`src/rtl/popcount_stream_if.sv`:
```
// AXI4-Stream slave bundle for popcount_stream: data, byte keep, last,
// valid/ready handshake. DATA_WIDTH must match the attached block.
interface popcount_stream_if #(
  parameter int DATA_WIDTH = 32
);
  logic [DATA_WIDTH-1:0]   S_AXIS_TDATA;
  logic [DATA_WIDTH/8-1:0] S_AXIS_TKEEP;
  logic                    S_AXIS_TLAST;
  logic                    S_AXIS_TVALID;
  logic                    S_AXIS_TREADY;

  modport master (
    output S_AXIS_TDATA, S_AXIS_TKEEP, S_AXIS_TLAST, S_AXIS_TVALID,
    input  S_AXIS_TREADY
  );

  modport slave (
    input  S_AXIS_TDATA, S_AXIS_TKEEP, S_AXIS_TLAST, S_AXIS_TVALID,
    output S_AXIS_TREADY
  );
endinterface

```
`src/rtl/popcount_stream.sv`:
```
// Pipelined stream popcount. Counts set bits of TKEEP-masked stream beats
// and of 32-bit MMIO write words into a running total (COUNT), and keeps a
// per-packet stream count latched on TLAST (LAST_PKT_COUNT).
// Pipeline: S1 masks and registers, S2 computes popcounts, then accumulate.
// Optional build macro POPCOUNT_SATURATE_EN: counters clamp at all-ones
// instead of wrapping.
module popcount_stream #(
  parameter int DATA_WIDTH  = 32,
  parameter int COUNT_WIDTH = 32
) (
  input  logic                   S_AXIS_ACLK,
  input  logic                   S_AXIS_ARESET,
  popcount_stream_if.slave       s_axis,
  input  logic [31:0]            WRITE_DATA,
  input  logic                   WRITE_VALID,
  output logic [COUNT_WIDTH-1:0] COUNT,
  input  logic                   COUNT_RST,
  output logic                   COUNT_BUSY,
  output logic [COUNT_WIDTH-1:0] LAST_PKT_COUNT,
  output logic                   LAST_PKT_VALID
);

  localparam int KEEP_WIDTH = DATA_WIDTH / 8;
  localparam int SUM_WIDTH  = $clog2(DATA_WIDTH + 1);
  // Accumulation is done wide enough that one beat plus one word can never
  // overflow before clamping/wrapping, even for narrow COUNT_WIDTH.
  localparam int EXT_WIDTH  = COUNT_WIDTH + SUM_WIDTH + 2;

  typedef logic [COUNT_WIDTH-1:0] cnt_t;
  typedef logic [EXT_WIDTH-1:0]   ext_t;

  logic                  clear;
  logic                  accept_en;
  logic [DATA_WIDTH-1:0] masked;

  // S1 registers
  logic [DATA_WIDTH-1:0] d1;
  logic                  last1;
  logic                  v1s;
  logic [31:0]           wdata1;
  logic                  v1w;

  // S2 registers
  logic [SUM_WIDTH-1:0]  ssum2;
  logic [5:0]            wsum2;
  logic                  last2;
  logic                  v2s;
  logic                  v2w;

  // Accumulators
  cnt_t count_q;
  cnt_t pkt_q;
  cnt_t last_pkt_q;
  logic last_pkt_valid_q;

  ext_t add_s;
  ext_t add_w;
  ext_t count_sum;
  ext_t pkt_sum;

  assign clear     = S_AXIS_ARESET || COUNT_RST;
  assign accept_en = !clear;
  assign s_axis.S_AXIS_TREADY = accept_en;

  function automatic logic [SUM_WIDTH-1:0] ones_beat(input logic [DATA_WIDTH-1:0] d);
    logic [SUM_WIDTH-1:0] c;
    c = '0;
    for (int i = 0; i < DATA_WIDTH; i++) c = c + SUM_WIDTH'(d[i]);
    return c;
  endfunction

  function automatic logic [5:0] ones_word(input logic [31:0] d);
    logic [5:0] c;
    c = '0;
    for (int i = 0; i < 32; i++) c = c + 6'(d[i]);
    return c;
  endfunction

  // Saturating or wrapping reduction of a wide sum to counter width.
  function automatic cnt_t fold(input ext_t v);
`ifdef POPCOUNT_SATURATE_EN
    cnt_t cnt_max;
    cnt_max = '1;
    return (v > EXT_WIDTH'(cnt_max)) ? cnt_max : cnt_t'(v);
`else
    return cnt_t'(v);
`endif
  endfunction

  // Zero every byte whose TKEEP bit is clear.
  always_comb begin
    // NOTE: default first so every path assigns masked and no latch is inferred.
    masked = '0;
    for (int i = 0; i < KEEP_WIDTH; i++) begin
      if (s_axis.S_AXIS_TKEEP[i]) masked[8*i +: 8] = s_axis.S_AXIS_TDATA[8*i +: 8];
    end
  end

  // S1: register masked beat, write word and their valids.
  always_ff @(posedge S_AXIS_ACLK) begin
    // NOTE: payload registers are not reset; only the valid flags qualify them.
    // NOTE: non-blocking assignments so all stages update from pre-edge values.
    d1     <= masked;
    last1  <= s_axis.S_AXIS_TLAST;
    wdata1 <= WRITE_DATA;
    if (clear) begin
      v1s <= 1'b0;
      v1w <= 1'b0;
    end else begin
      v1s <= s_axis.S_AXIS_TVALID && accept_en;
      v1w <= WRITE_VALID;
    end
  end

  // S2: popcounts of the stage-1 payloads.
  always_ff @(posedge S_AXIS_ACLK) begin
    ssum2 <= ones_beat(d1);
    wsum2 <= ones_word(wdata1);
    last2 <= last1;
    if (clear) begin
      v2s <= 1'b0;
      v2w <= 1'b0;
    end else begin
      v2s <= v1s;
      v2w <= v1w;
    end
  end

  // Next accumulator values computed at extended width.
  always_comb begin
    add_s     = v2s ? EXT_WIDTH'(ssum2) : '0;
    add_w     = v2w ? EXT_WIDTH'(wsum2) : '0;
    count_sum = EXT_WIDTH'(count_q) + add_s + add_w;
    pkt_sum   = EXT_WIDTH'(pkt_q) + add_s;
  end

  // Accumulate: running total, packet sum, and packet result on TLAST.
  always_ff @(posedge S_AXIS_ACLK) begin
    if (clear) begin
      count_q          <= '0;
      pkt_q            <= '0;
      last_pkt_q       <= '0;
      last_pkt_valid_q <= 1'b0;
    end else begin
      last_pkt_valid_q <= 1'b0;
      if (v2s || v2w) count_q <= fold(count_sum);
      if (v2s) begin
        if (last2) begin
          last_pkt_q       <= fold(pkt_sum);
          last_pkt_valid_q <= 1'b1;
          pkt_q            <= '0;
        end else begin
          pkt_q <= fold(pkt_sum);
        end
      end
    end
  end

  assign COUNT          = count_q;
  assign LAST_PKT_COUNT = last_pkt_q;
  assign LAST_PKT_VALID = last_pkt_valid_q;
  assign COUNT_BUSY     = v1s | v1w | v2s | v2w;

endmodule

```
`src/flat_wrapper.sv`:
```
// flat-port wrapper written by rule: the top's interface ports become plain ports
module popcount_stream_flat 
#(
  parameter int DATA_WIDTH  = 32,
  parameter int COUNT_WIDTH = 32
)
  (S_AXIS_ACLK, S_AXIS_ARESET, WRITE_DATA, WRITE_VALID, COUNT, COUNT_RST, COUNT_BUSY, LAST_PKT_COUNT, LAST_PKT_VALID, s_axis_S_AXIS_TDATA, s_axis_S_AXIS_TKEEP, s_axis_S_AXIS_TLAST, s_axis_S_AXIS_TVALID, s_axis_S_AXIS_TREADY);
  popcount_stream_if #(.DATA_WIDTH(DATA_WIDTH)) s_axis_i ();
  input  logic S_AXIS_ACLK;
  input  logic S_AXIS_ARESET;
  input  logic [31:0] WRITE_DATA;
  input  logic WRITE_VALID;
  output logic [COUNT_WIDTH-1:0] COUNT;
  input  logic COUNT_RST;
  output logic COUNT_BUSY;
  output logic [COUNT_WIDTH-1:0] LAST_PKT_COUNT;
  output logic LAST_PKT_VALID;
  input wire logic [$bits(s_axis_i.S_AXIS_TDATA)-1:0] s_axis_S_AXIS_TDATA;
  input wire logic [$bits(s_axis_i.S_AXIS_TKEEP)-1:0] s_axis_S_AXIS_TKEEP;
  input wire logic [$bits(s_axis_i.S_AXIS_TLAST)-1:0] s_axis_S_AXIS_TLAST;
  input wire logic [$bits(s_axis_i.S_AXIS_TVALID)-1:0] s_axis_S_AXIS_TVALID;
  output wire logic [$bits(s_axis_i.S_AXIS_TREADY)-1:0] s_axis_S_AXIS_TREADY;
  assign s_axis_i.S_AXIS_TDATA = s_axis_S_AXIS_TDATA;
  assign s_axis_i.S_AXIS_TKEEP = s_axis_S_AXIS_TKEEP;
  assign s_axis_i.S_AXIS_TLAST = s_axis_S_AXIS_TLAST;
  assign s_axis_i.S_AXIS_TVALID = s_axis_S_AXIS_TVALID;
  assign s_axis_S_AXIS_TREADY = s_axis_i.S_AXIS_TREADY;
  popcount_stream #(.DATA_WIDTH(DATA_WIDTH), .COUNT_WIDTH(COUNT_WIDTH)) u_core (.S_AXIS_ACLK(S_AXIS_ACLK), .S_AXIS_ARESET(S_AXIS_ARESET), .s_axis(s_axis_i), .WRITE_DATA(WRITE_DATA), .WRITE_VALID(WRITE_VALID), .COUNT(COUNT), .COUNT_RST(COUNT_RST), .COUNT_BUSY(COUNT_BUSY), .LAST_PKT_COUNT(LAST_PKT_COUNT), .LAST_PKT_VALID(LAST_PKT_VALID));
endmodule
```
`config.mk`:
```
export PLATFORM = asap7
export DESIGN_NAME = popcount_stream_flat
export DESIGN_NICKNAME = d
export VERILOG_FILES = /design/src/rtl/popcount_stream_if.sv /design/src/rtl/popcount_stream.sv /design/src/flat_wrapper.sv
export SDC_FILE = /design/constraint.sdc
export NUM_CORES = 1
export LEC_CHECK = 0
export BUFFER_PORTS_ARGS = -buffer_cell BUFx4_ASAP7_75t_R
export CAP_MARGIN = 20
export CORE_MARGIN = 1.2
export CORE_UTILIZATION = 62
export CORNER = BC
export DETAILED_ROUTE_END_ITERATION = 16
export MAX_ROUTING_LAYER = M5
export PLACE_DENSITY = 0.87
export REMOVE_ABC_BUFFERS = 1
export SLEW_MARGIN = 20
export SYNTH_ARGS = -nofsm -noshare
export SYNTH_HDL_FRONTEND = slang
export SYNTH_SLANG_ARGS = --single-unit
```
`constraint.sdc`:
```
# times in ps, capacitances in fF
create_clock -name S_AXIS_ACLK -period 800 [get_ports S_AXIS_ACLK]
set_input_delay 160 -clock S_AXIS_ACLK [delete_from_list [all_inputs] [get_ports S_AXIS_ACLK]]
set_output_delay 160 -clock S_AXIS_ACLK [all_outputs]
set_load 0.5 [all_outputs]
```
== After elaboration in Yosys (flattened, before gate mapping) ==
Cells that the tools add are included.

* Bits in writable memories: 0
* Bits of input ports: 74
* Bits in read-only memories: 0
* Memories kept: 0
* Bits in latches: 0
* Flip-flop bits (word level): 179
* Logic and storage cells: 96
* Output and inout port bits: 67

* Div/mod/pow operators: 0
* Reduce and logical (&&, ||, !) cells: 6
* Multiply operators: 0
* Multiplexer cells: 4
* Shift-type cells: 0
* Add/subtract/negate cells: 65
* Bitwise logic cells: 4
* Eq/ne operators: 0
* Magnitude comparators: 0

{| class="wikitable"
|+ Operator list
! cell !! number
|-
| adder 6 x 1 -> 6 bit || 60
|-
| adder 32 bit || 3
|-
| 2-to-1 mux 32 bit || 1
|-
| 2-to-1 mux 6 bit || 2
|-
| adder 1 x 1 -> 2 bit || 2
|-
| OR 1 bit || 3
|-
| logical OR 1 bit || 2
|-
| AND reduction 2 bit || 1
|-
| OR reduction 2 bit || 1
|-
| logical AND 1 bit || 1
|-
| zero test 1 bit || 1
|-
| 2-to-1 mux 1 bit || 1
|-
| NOT 1 bit || 1
|}

== Depth between registers and ports, before layout ==
Gate-level depths: netlist of run 1.

* Depth after elaboration: 31
* Gate-level depth with buffers: 19
* Depth with buffers taken out: 19

== Worst setup path after synthesis of run 1 ==
Ideal clock, no wire load.

* Path kind: register to register
* Start point: reg u_core.d1[0]
* End point: reg u_core.ssum2[3]
* Data arrival time: 485.8 ps
* Library setup time: 15.1 ps
* Buffers on the path: 0
* Cell stages (with the launch flop): 20
* Clock period less this slack: 500.9 ps
* Data required time: 784.9 ps
* Setup slack: 299.1 ps
* Path through: DFFHQNx1 XNOR2x2 FAx1 INVx1 FAx1 INVx1 FAx1 INVx1 FAx1 INVx1 FAx1 INVx1 FAx1 INVx1 FAx1 FAx1 INVx1 FAx1 XNOR2x2 XNOR2x2

* Cells in the longest elaborated chain, start to end: 31

{| class="wikitable"
|+ RTL lines
! what !! RTL line !! text
|-
| start, declared || popcount_stream.sv:37 || <nowiki>logic [DATA_WIDTH-1:0] d1;</nowiki>
|-
| start signal, assigned || popcount_stream.sv:103 || <nowiki>d1 <= masked;</nowiki>
|-
| adder 1 x 1 -> 2 bit || popcount_stream.sv:68 || <nowiki>for (int i = 0; i < DATA_WIDTH; i++) c = c + SUM_WIDTH'(d[i]);</nowiki>
|-
| adder 6 x 1 -> 6 bit (30 in a row) || popcount_stream.sv:68 ||
|-
| end signal, assigned || popcount_stream.sv:117 || <nowiki>ssum2 <= ones_beat(d1);</nowiki>
|-
| end, declared || popcount_stream.sv:44 || <nowiki>logic [SUM_WIDTH-1:0] ssum2;</nowiki>
|}

No other way between the ends.
A chain may end at the register's enable or synchronous reset.

== Worst setup path in the final report of run 1 ==
Same ends and word-level chain as after synthesis.

==> flow_summary.toml, run 1 <==
[run_status]
outcome = "finished, final reports clean"

[die]
floorplan.die_area_sq_um = 268
num_io_pins = 141
coreArea_sq_um = 191
starting_density_of_the_core_pct = 63.3
dieHeight_um = 16.4
rows = 51
fp.dieW_um = 16.4

[detailed_routing]
wire_per_inst_um = 1.73
final_antenna_net_count = 0
drc = 0
detail_route.vias_per_cell = 6.60
wirelength_um = 1950
drt_first_pass_iters = 4
num_vias = 7444
first_iter_violations = 176

[setup_path]
critical_path_arrival_ps = 576
crit_fanout = 2
regToRegStartpoint = "u_core.d1[0]"
reg2reg_depth = 19
setup.worst_path.end_class = "register"
setup.worst_path.start = "u_core.d1[0]"
reg2reg_slack_ps = 278
timing.setup.critical_path_class = "register to register"
r2r_end = "u_core.ssum2[3]"
required_ps = 854
critical_path.startpoint_type = "register"

[sta]
fin_crit_sh_pct = 65.2
fin_crit_period_ps = 522
final.setup.worst_slack_ps = 278
final-setup-viol-count = 0
tightestPinTransition_ps = 156
whs_ps = 25.6
skew_ps = 5.28
final-max-slew-violation-count = 0
timing.final.hold_violations = 0
max_freq_ghz = 1.92
worst_case_headroom_to_the_max_slew_limit_pct = 51.2
rsz0062_at_grt = "no"
setup-tns-final_ps = 0

[final_layout]
layout-drive-gt1-share_pct = 32.1
finalNetCount = 1149
antennaDiodeCount = 0
finalCoreUtilization_pct = 74.2
areaGrowthSynthToFinish_pct = 17.3
n_fill_cell = 910

[hold_path]
hold_path.startpoint = "u_core.last1"
hp-class = "register to register"
whs_path_depth = 1
min_delay_worst_endpoint = "u_core.last2"

[power_and_ir_drop]
power-per-cell-area_mw_per_mm2 = 7520
post-layout-total-power_uw = 1070
p_leak_uw = 0.0929
worst_ir_drop_vdd_v = 0.00340

[grt]
first_global_vias = 7414
grt-ovfl-total = 0
grt_pass1_wl_um = 3290
globalRouteTotalUtil_pct = 12.1
grt_max_degree = 64

[synth]
postSynthCellCount = 888
post_synthesis_cell_area_sq_um = 121
postSynth.topFlopCell = "DFFHQNx1_ASAP7_75t_R"
synthDistinctLibCells = 37
yosys.area.top_type = "DFFHQNx1_ASAP7_75t_R"
ys.warnings.count = 1
area_fraction_of_the_dominant_cell_type_after_synthesis_pct = 43.2
synth_seq_cells = 179
ys_top_cells_by_area = "DFFHQNx1_ASAP7_75t_R (43%), FAx1_ASAP7_75t_R (10%), INVx1_ASAP7_75t_R (6.6%)"
yosysSeqAreaShare_pct = 43.2
synth_area_per_inst_sq_um = 0.136
postSynth.asyncResetShare_pct = 0

[clock_tree]
cts_buffers = 17
max-clock-path-buffers = 2
post-cts-setup-buffers = 0
clkSlewWorstSetupHoldPaths_ps = 14
htree_num_levels = 4
postCtsHoldBufs = 0
clock_sink_count = 179
tritoncts = "done"
cts-root-buf = "BUFx4_ASAP7_75t_R"
cts_resized = 0
worstSkewPairLatency_ps = 64

[placed_design]
gp_congestion = 0.593
portBuffers = 140
post-dp-hpwl_um = 1470
place_ws_ps = 275

[run]
max_cap_violations = 0
## metrics by stage
stage / cell area, sq um / std cells
4_1_cts: 142 / 1128
5_1_grt: 142 / 1128
3_3_place_gp: 136 / 1096
3_5_place_dp: 136 / 1096
2_1_floorplan: 118 / 852
6_report: 142 / 1128
## cell families (layout without fill, tap and decap cells)
kind of cell    count (synthesis)  in the layout  synth area share (%)
compound gates                133            133                  12.9
xor+xnor                       34             34                  4.52
fa+ha+maj                      71             71                  11.4
buf+inv                       218            356                  8.78
flops                         179            179                  43.2
simple gates                  253            253                  19.2
## state kept, by name, summed over array words and instances, names as in the netlist
signal	flops
u_core.COUNT	32
u_core.wsum2	6
u_core.ssum2	6
u_core.v1s	1
u_core.last1	1
u_core.d1	32
u_core.v1w	1
u_core.LAST_PKT_COUNT	32
u_core.wdata1	32
u_core.v2s	1
u_core.last2	1
u_core.LAST_PKT_VALID	1
u_core.pkt_q	32
u_core.v2w	1
## final cells by class
| type | count | area, sq um | area share (%) |
|---|---|---|---|
| repair buffers | 142 | 14.5 | 10.2 |
| multi-input cells | 491 | 58.1 | 41.0 |
| inverters | 182 | 7.96 | 5.61 |
| well taps | 102 | 2.97 | 2.10 |
| flip-flops and latches | 179 | 52.2 | 36.8 |
| clock buffers | 21 | 4.39 | 3.10 |
| clock inverters | 11 | 1.71 | 1.20 |
## per-layer routing
layer	wire, um	GRT usage, %
M2	747	20.5
M3	971	19.0
M4	166	3.28
M5	65	2.49
M6	0	-
M7	0	-
## how the worst max path moves through the flow
stage / slack (ps) / end / depth (start not counted)
after global placement: 290 / u_core.ssum2[3] / 19
after CTS: 275 / u_core.ssum2[3] / 19
final: 278 / u_core.ssum2[3] / 19
after global routing: 255 / u_core.ssum2[3] / 19
after floorplan: 299 / u_core.ssum2[3] / 19
after detailed placement: 275 / u_core.ssum2[3] / 19
## report_power, final
group / switching, uW / internal (uW) / total, uW / leakage, uW
combinational: 192 / 178 / 370 / 0.0588
sequential: 10.8 / 376 / 386 / 0.0287
clock: 143 / 167 / 310 / 0.00528
total: 346 / 720 / 1070 / 0.0929
## synthesized netlist by cell type, types with 21 or more instances
cell                  instances
NAND2x1_ASAP7_75t_R          28
OA21x2_ASAP7_75t_R           21
AO32x1_ASAP7_75t_R           23
NOR2x1_ASAP7_75t_R           34
AO21x1_ASAP7_75t_R           21
OR3x1_ASAP7_75t_R            46
FAx1_ASAP7_75t_R             62
INVx1_ASAP7_75t_R           182
DFFHQNx1_ASAP7_75t_R        179
AND3x1_ASAP7_75t_R           28
AND2x2_ASAP7_75t_R           51
XNOR2x2_ASAP7_75t_R          28
BUFx2_ASAP7_75t_R            34
OR4x1_ASAP7_75t_R            25
## layout by cell type (no fill, tap or decap), types with 5 or more instances in the layout
cell,instances
OR3x1_ASAP7_75t_R,46
XOR2x2_ASAP7_75t_R,5
OR5x1_ASAP7_75t_R,5
INVx6_ASAP7_75t_R,7
AO21x1_ASAP7_75t_R,21
MAJx2_ASAP7_75t_R,9
OR4x1_ASAP7_75t_R,25
XNOR2x2_ASAP7_75t_R,28
OR2x2_ASAP7_75t_R,16
OA211x2_ASAP7_75t_R,16
AND4x1_ASAP7_75t_R,12
AND3x1_ASAP7_75t_R,28
NOR2x1_ASAP7_75t_R,34
INVx1_ASAP7_75t_R,182
NAND2x1_ASAP7_75t_R,28
BUFx4_ASAP7_75t_R,141
DFFHQNx1_ASAP7_75t_R,179
AOI211x1_ASAP7_75t_R,6
AO32x1_ASAP7_75t_R,23
OA21x2_ASAP7_75t_R,21
AO22x1_ASAP7_75t_R,15
FAx1_ASAP7_75t_R,62
AND2x2_ASAP7_75t_R,51
OAI21x1_ASAP7_75t_R,16
OAI22x1_ASAP7_75t_R,6
BUFx10_ASAP7_75t_R,16
## critical path, stage by stage, from the launching register on
cell                  delay [ps]
DFFHQNx1_ASAP7_75t_R          41
XNOR2x2_ASAP7_75t_R           29
FAx1_ASAP7_75t_R              28
INVx1_ASAP7_75t_R             12
FAx1_ASAP7_75t_R              41
INVx1_ASAP7_75t_R             16
FAx1_ASAP7_75t_R              42
INVx1_ASAP7_75t_R             13
FAx1_ASAP7_75t_R              39
INVx1_ASAP7_75t_R             15
FAx1_ASAP7_75t_R              38
INVx1_ASAP7_75t_R             12
FAx1_ASAP7_75t_R              38
INVx1_ASAP7_75t_R             13
FAx1_ASAP7_75t_R              19
FAx1_ASAP7_75t_R              28
INVx1_ASAP7_75t_R             14
FAx1_ASAP7_75t_R              24
XNOR2x2_ASAP7_75t_R           30
XNOR2x2_ASAP7_75t_R           20
Note: power is estimated with default switching activity, not from simulation.
==> inputs of run 2 (changes only) <==
--- a/config.mk
+++ b/config.mk
@@ -8,11 +8,11 @@
 export BUFFER_PORTS_ARGS = -buffer_cell BUFx4_ASAP7_75t_R
 export CAP_MARGIN = 20
 export CORE_MARGIN = 1.2
-export CORE_UTILIZATION = 62
+export CORE_UTILIZATION = 58
 export CORNER = BC
 export DETAILED_ROUTE_END_ITERATION = 16
 export MAX_ROUTING_LAYER = M5
-export PLACE_DENSITY = 0.87
+export PLACE_DENSITY = 0.82
 export REMOVE_ABC_BUFFERS = 1
 export SLEW_MARGIN = 20
 export SYNTH_ARGS = -nofsm -noshare
==> constraint.sdc (replaced) <==
# times in ps, capacitances in fF
create_clock -name S_AXIS_ACLK -period 550 [get_ports S_AXIS_ACLK]
set_input_delay 110 -clock S_AXIS_ACLK [delete_from_list [all_inputs] [get_ports S_AXIS_ACLK]]
set_output_delay 110 -clock S_AXIS_ACLK [all_outputs]
set_load 0.5 [all_outputs]
==> flow_summary.toml, run 2 (same netlist as run 1, synthesis figures left out) <==
[clock_tree]
cts_resized = 0
max-clock-path-buffers = 2
cts_buffers = 17
cts-root-buf = "BUFx4_ASAP7_75t_R"
worstSkewPairLatency_ps = 63
htree_num_levels = 4
tritoncts = "done"
post-cts-setup-buffers = 0
clkSlewWorstSetupHoldPaths_ps = 14
postCtsHoldBufs = 0
clock_sink_count = 179

[detailed_routing]
drt_first_pass_iters = 4
drc = 0
num_vias = 7487
first_iter_violations = 205
detail_route.vias_per_cell = 6.63
wire_per_inst_um = 1.74
final_antenna_net_count = 0
wirelength_um = 1970

[grt]
grt-ovfl-total = 0
grt_pass1_wl_um = 3330
globalRouteTotalUtil_pct = 11.5
grt_max_degree = 56
first_global_vias = 7354

[power_and_ir_drop]
power-per-cell-area_mw_per_mm2 = 10600
post-layout-total-power_uw = 1490
worst_ir_drop_vdd_v = 0.00526
p_leak_uw = 0.0919

[sta]
rsz0062_at_grt = "no"
timing.final.hold_violations = 0
final-max-slew-violation-count = 0
fin_crit_sh_pct = 94.4
tightestPinTransition_ps = 158
max_freq_ghz = 1.93
setup-tns-final_ps = 0
skew_ps = 4.93
fin_crit_period_ps = 519
worst_case_headroom_to_the_max_slew_limit_pct = 50.5
final-setup-viol-count = 0

[run_status]
outcome = "finished, final reports clean"

[hold_path]
hold_path.startpoint = "u_core.last1"
hp-class = "register to register"
min_delay_worst_endpoint = "u_core.last2"
whs_path_depth = 1

[die]
coreArea_sq_um = 202
dieHeight_um = 16.8
num_io_pins = 141
starting_density_of_the_core_pct = 59.9
floorplan.die_area_sq_um = 283
rows = 52
fp.dieW_um = 16.8

[placed_design]
portBuffers = 140
gp_congestion = 0.579
post-dp-hpwl_um = 1490
placed_cells_incl_taps = 1098

[setup_path]
timing.setup.critical_path_class = "register to register"
slowest_cell_on_crit_path = "FAx1_ASAP7_75t_R"
critical_path_arrival_ps = 572
reg2reg_depth = 19
r2r_end = "u_core.ssum2[3]"
timing.critical_path.slowest_cell_delay_ps = 41
crit_fanout = 2
reg2reg_slack_ps = 31
critical_path.most_common_cell = "FAx1_ASAP7_75t_R"
required_ps = 603
setup.worst_path.end_class = "register"
regToRegStartpoint = "u_core.d1[0]"
ordered_cell_list_for_the_critical_path = "XNOR2x2 > FAx1 > INVx1 > FAx1 > INVx1 > FAx1 > INVx1 > FAx1 > INVx1 > FAx1 > INVx1 > FAx1 > INVx1 > FAx1 > FAx1 > INVx1 > FAx1 > XNOR2x2 > XNOR2x2"
critical_path.startpoint_type = "register"

[final_layout]
finalCoreUtilization_pct = 69.9
finalNetCount = 1149
antennaDiodeCount = 0
final_common_cell = "INVx1_ASAP7_75t_R"
stdcell_count = 1129
layout.cells.most_common_list = "INVx1_ASAP7_75t_R (182), DFFHQNx1_ASAP7_75t_R (179), BUFx4_ASAP7_75t_R (141)"
areaGrowthSynthToFinish_pct = 16.6
layout-drive-gt1-share_pct = 32.0

[run]
max_cap_violations = 0
[run 2: cell count changes in the layout (fill, tap and decap cells not counted)]
| cell | change |
|---|---|
| INVx3_ASAP7_75t_R | +2 |
| BUFx12_ASAP7_75t_R | -2 |
| BUFx2_ASAP7_75t_R | +1 |
| INVx8_ASAP7_75t_R | -1 |
| INVx5_ASAP7_75t_R | +4 |
| INVx6_ASAP7_75t_R | -4 |
| BUFx24_ASAP7_75t_R | -1 |
[run 2: worst max path at each step]
stage	from	to	slack [ps]
final	u_core.d1[0]	u_core.ssum2[3]	31
after global routing	u_core.d1[0]	u_core.ssum2[3]	9
after CTS	u_core.d1[0]	u_core.ssum2[3]	28
after detailed placement	u_core.d1[0]	u_core.ssum2[3]	27
after global placement	u_core.d1[0]	u_core.ssum2[3]	39
after floorplan	u_core.d1[0]	u_core.ssum2[3]	49
[run 2: per-layer routing]
| layer | GRT usage [%] | part of all wire [%] | wire length, um |
|---|---|---|---|
| M3 | 17.2 | 49 | 957 |
| M5 | 2.56 | 2.9 | 58 |
| M2 | 20.3 | 40 | 787 |
| M4 | 3.12 | 8.4 | 166 |
| M6 | - | 0 | 0 |
| M7 | - | 0 | 0 |
[run 2: where the power goes]
| group | leakage, uW | switching, uW | internal (uW) |
|---|---|---|---|
| registers | 0.0287 | 15.4 | 547 |
| logic | 0.0588 | 279 | 259 |
| clock network | 0.00431 | 199 | 195 |
| total | 0.0919 | 493 | 1000 |
[run 2: metrics by stage]
step	setup WS [ps]	hold slack (ps)	instance area [sq um]
after floorplan	49.1	28.2	118
after global placement	39.0	29.0	136
after detailed placement	27.0	29.5	136
after CTS	27.7	29.8	141
after global routing	9.20	30.0	141
final	30.8	29.2	141
[run 2: area by class of cell]
| class | count | area [sq um] |
|---|---|---|
| repair buffers | 142 | 14.5 |
| clock inverters | 12 | 1.65 |
| fillers | 972 | 60.7 |
| well taps | 104 | 3.03 |
| multi-input cells | 491 | 58.1 |
| clock buffers | 19 | 3.56 |
| inverters | 182 | 7.96 |
| flip-flops and latches | 179 | 52.2 |
[run 2: worst max-delay path, delay by kind of cell (launching register included)]
family     cells  cell delay [ps]
xor+xnor       3               79
fa+ha+maj      9              294
buf+inv        7               95
flops          1               41
==> inputs of run 3 (changes only) <==
--- a/config.mk
+++ b/config.mk
@@ -7,12 +7,11 @@
 export LEC_CHECK = 0
 export BUFFER_PORTS_ARGS = -buffer_cell BUFx4_ASAP7_75t_R
 export CAP_MARGIN = 20
-export CORE_MARGIN = 1.2
-export CORE_UTILIZATION = 58
+export CORE_MARGIN = 1
+export CORE_UTILIZATION = 40
 export CORNER = BC
 export DETAILED_ROUTE_END_ITERATION = 16
 export MAX_ROUTING_LAYER = M5
-export PLACE_DENSITY = 0.82
 export REMOVE_ABC_BUFFERS = 1
 export SLEW_MARGIN = 20
 export SYNTH_ARGS = -nofsm -noshare
==> flow_summary.toml, run 3 (same netlist as run 1, synthesis figures left out) <==
[sta]
timing.final.hold_violations = 0
skew_ps = 6.83
max_freq_ghz = 1.95
rsz0062_at_grt = "no"
final-max-slew-violation-count = 0
worst_case_headroom_to_the_max_slew_limit_pct = 50.3
fin_crit_sh_pct = 93.4
final-setup-viol-count = 0
whs_ps = 29.6
fin_crit_period_ps = 514
tightestPinTransition_ps = 159
setup-tns-final_ps = 0

[setup_path]
cell_family_contributing_the_most_delay_on_the_critical_path = "adder cells"
crit_fanout = 2
timing.critical_path.slowest_cell_delay_ps = 41
ordered_cell_list_for_the_critical_path = "XNOR2x2 > FAx1 > INVx1 > FAx1 > INVx1 > FAx1 > INVx1 > FAx1 > INVx1 > FAx1 > INVx1 > FAx1 > INVx1 > FAx1 > FAx1 > INVx1 > FAx1 > XNOR2x2 > XNOR2x2"
critical_path.n_buffers_inverters = 7
critical_path.startpoint_type = "register"
timing.setup.critical_path_class = "register to register"
critical_path_arrival_ps = 571
critical_path.most_common_cell = "FAx1_ASAP7_75t_R"
required_ps = 607
slowest_cell_on_crit_path = "DFFHQNx1_ASAP7_75t_R"
setup.worst_path.end_class = "register"
worst-path-stages = 19
reg2reg_depth = 19

[die]
fp.dieW_um = 19.4
rows = 64
floorplan.die_area_sq_um = 376
coreArea_sq_um = 300
num_io_pins = 141
dieHeight_um = 19.4
starting_density_of_the_core_pct = 40.4

[detailed_routing]
final_antenna_net_count = 0
drc = 0
num_vias = 7295
wire_per_inst_um = 1.81
first_iter_violations = 148
drt_first_pass_iters = 4
detail_route.vias_per_cell = 6.32
wirelength_um = 2090

[run]
max_cap_violations = 0

[grt]
grt_pass1_wl_um = 3470
first_global_vias = 7191
grt-ovfl-total = 0
grt_max_degree = 44
globalRouteTotalUtil_pct = 9.25

[final_layout]
layout.cells.most_common_list = "INVx1_ASAP7_75t_R (182), DFFHQNx1_ASAP7_75t_R (179), BUFx4_ASAP7_75t_R (141)"
areaGrowthSynthToFinish_pct = 19.2
finalCoreUtilization_pct = 48.1
seqCellArea_sq_um = 52.2
finalNetCount = 1150
n_fill_cell = 1478
multi_input_comb_area_sq_um = 58.1
antennaDiodeCount = 0
stdcell_count = 1155
final_common_cell = "INVx1_ASAP7_75t_R"
layout-drive-gt1-share_pct = 32.1

[hold_path]
hp-class = "register to register"
whs_path_depth = 1

[clock_tree]
cts_buffers = 17
post-cts-setup-buffers = 0
max-clock-path-buffers = 2
cts_resized = 0
worstSkewPairLatency_ps = 68
postCtsHoldBufs = 0
clock_sink_count = 179
htree_num_levels = 4
cts-root-buf = "BUFx4_ASAP7_75t_R"
tritoncts = "done"
clkSlewWorstSetupHoldPaths_ps = 14

[power_and_ir_drop]
worst_ir_drop_vdd_v = 0.00407
p_leak_uw = 0.0928
power-per-cell-area_mw_per_mm2 = 10800

[run_status]
outcome = "finished, final reports clean"

[placed_design]
placed_cells_incl_taps = 1123
portBuffers = 140
post-dp-hpwl_um = 1530
gp_congestion = 0.583
run 3: layout make-up:
class,count,area share (%)
Sequential cell,179,36.2
Clock buffer,18,2.64
Timing Repair Buffer,143,10.1
Clock inverter,14,2.63
Tap cell,128,2.59
Inverter,182,5.52
Multi-Input combinational cell,491,40.3
run 3: stage by stage:
stage          setup WS, ps  power, uW  instance area, sq um
6_report               36.4       1550                   144
5_1_grt                11.9       1610                   144
4_1_cts                33.4       1560                   144
3_5_place_dp           31.1       1120                   137
3_3_place_gp           37.4       1110                   137
2_1_floorplan          49.1       1070                   118
run 3: worst paths after layout:
| check | endpoint | from | slack [ps] |
|---|---|---|---|
| max reg2reg | u_core.ssum2[3] | u_core.d1[0] | 36 |
| min | u_core.last2 | u_core.last1 | 30 |
| max | u_core.ssum2[3] | u_core.d1[0] | 36 |
| min reg2reg | u_core.last2 | u_core.last1 | 30 |
run 3: power breakdown:
part	switching, uW	internal, uW
sequential	15.3	546
clock	229	223
combinational	277	259
run 3: worst register-to-register path: cells and delay by family (launching register included):
family | cells | stage delay (ps)
adder cells (fa/ha/maj) | 9 | 292
XOR/XNOR | 3 | 80
flip-flops | 1 | 41
buffers and inverters | 7 | 94
run 3: metal layers:
metal	wire [um]	track usage, %	vias up
M1	-	-	2999
M7	0	-	-
M5	65	2.09	0
M6	0	-	0
M2	913	16.7	3924
M4	135	2.85	79
M3	973	13.3	293
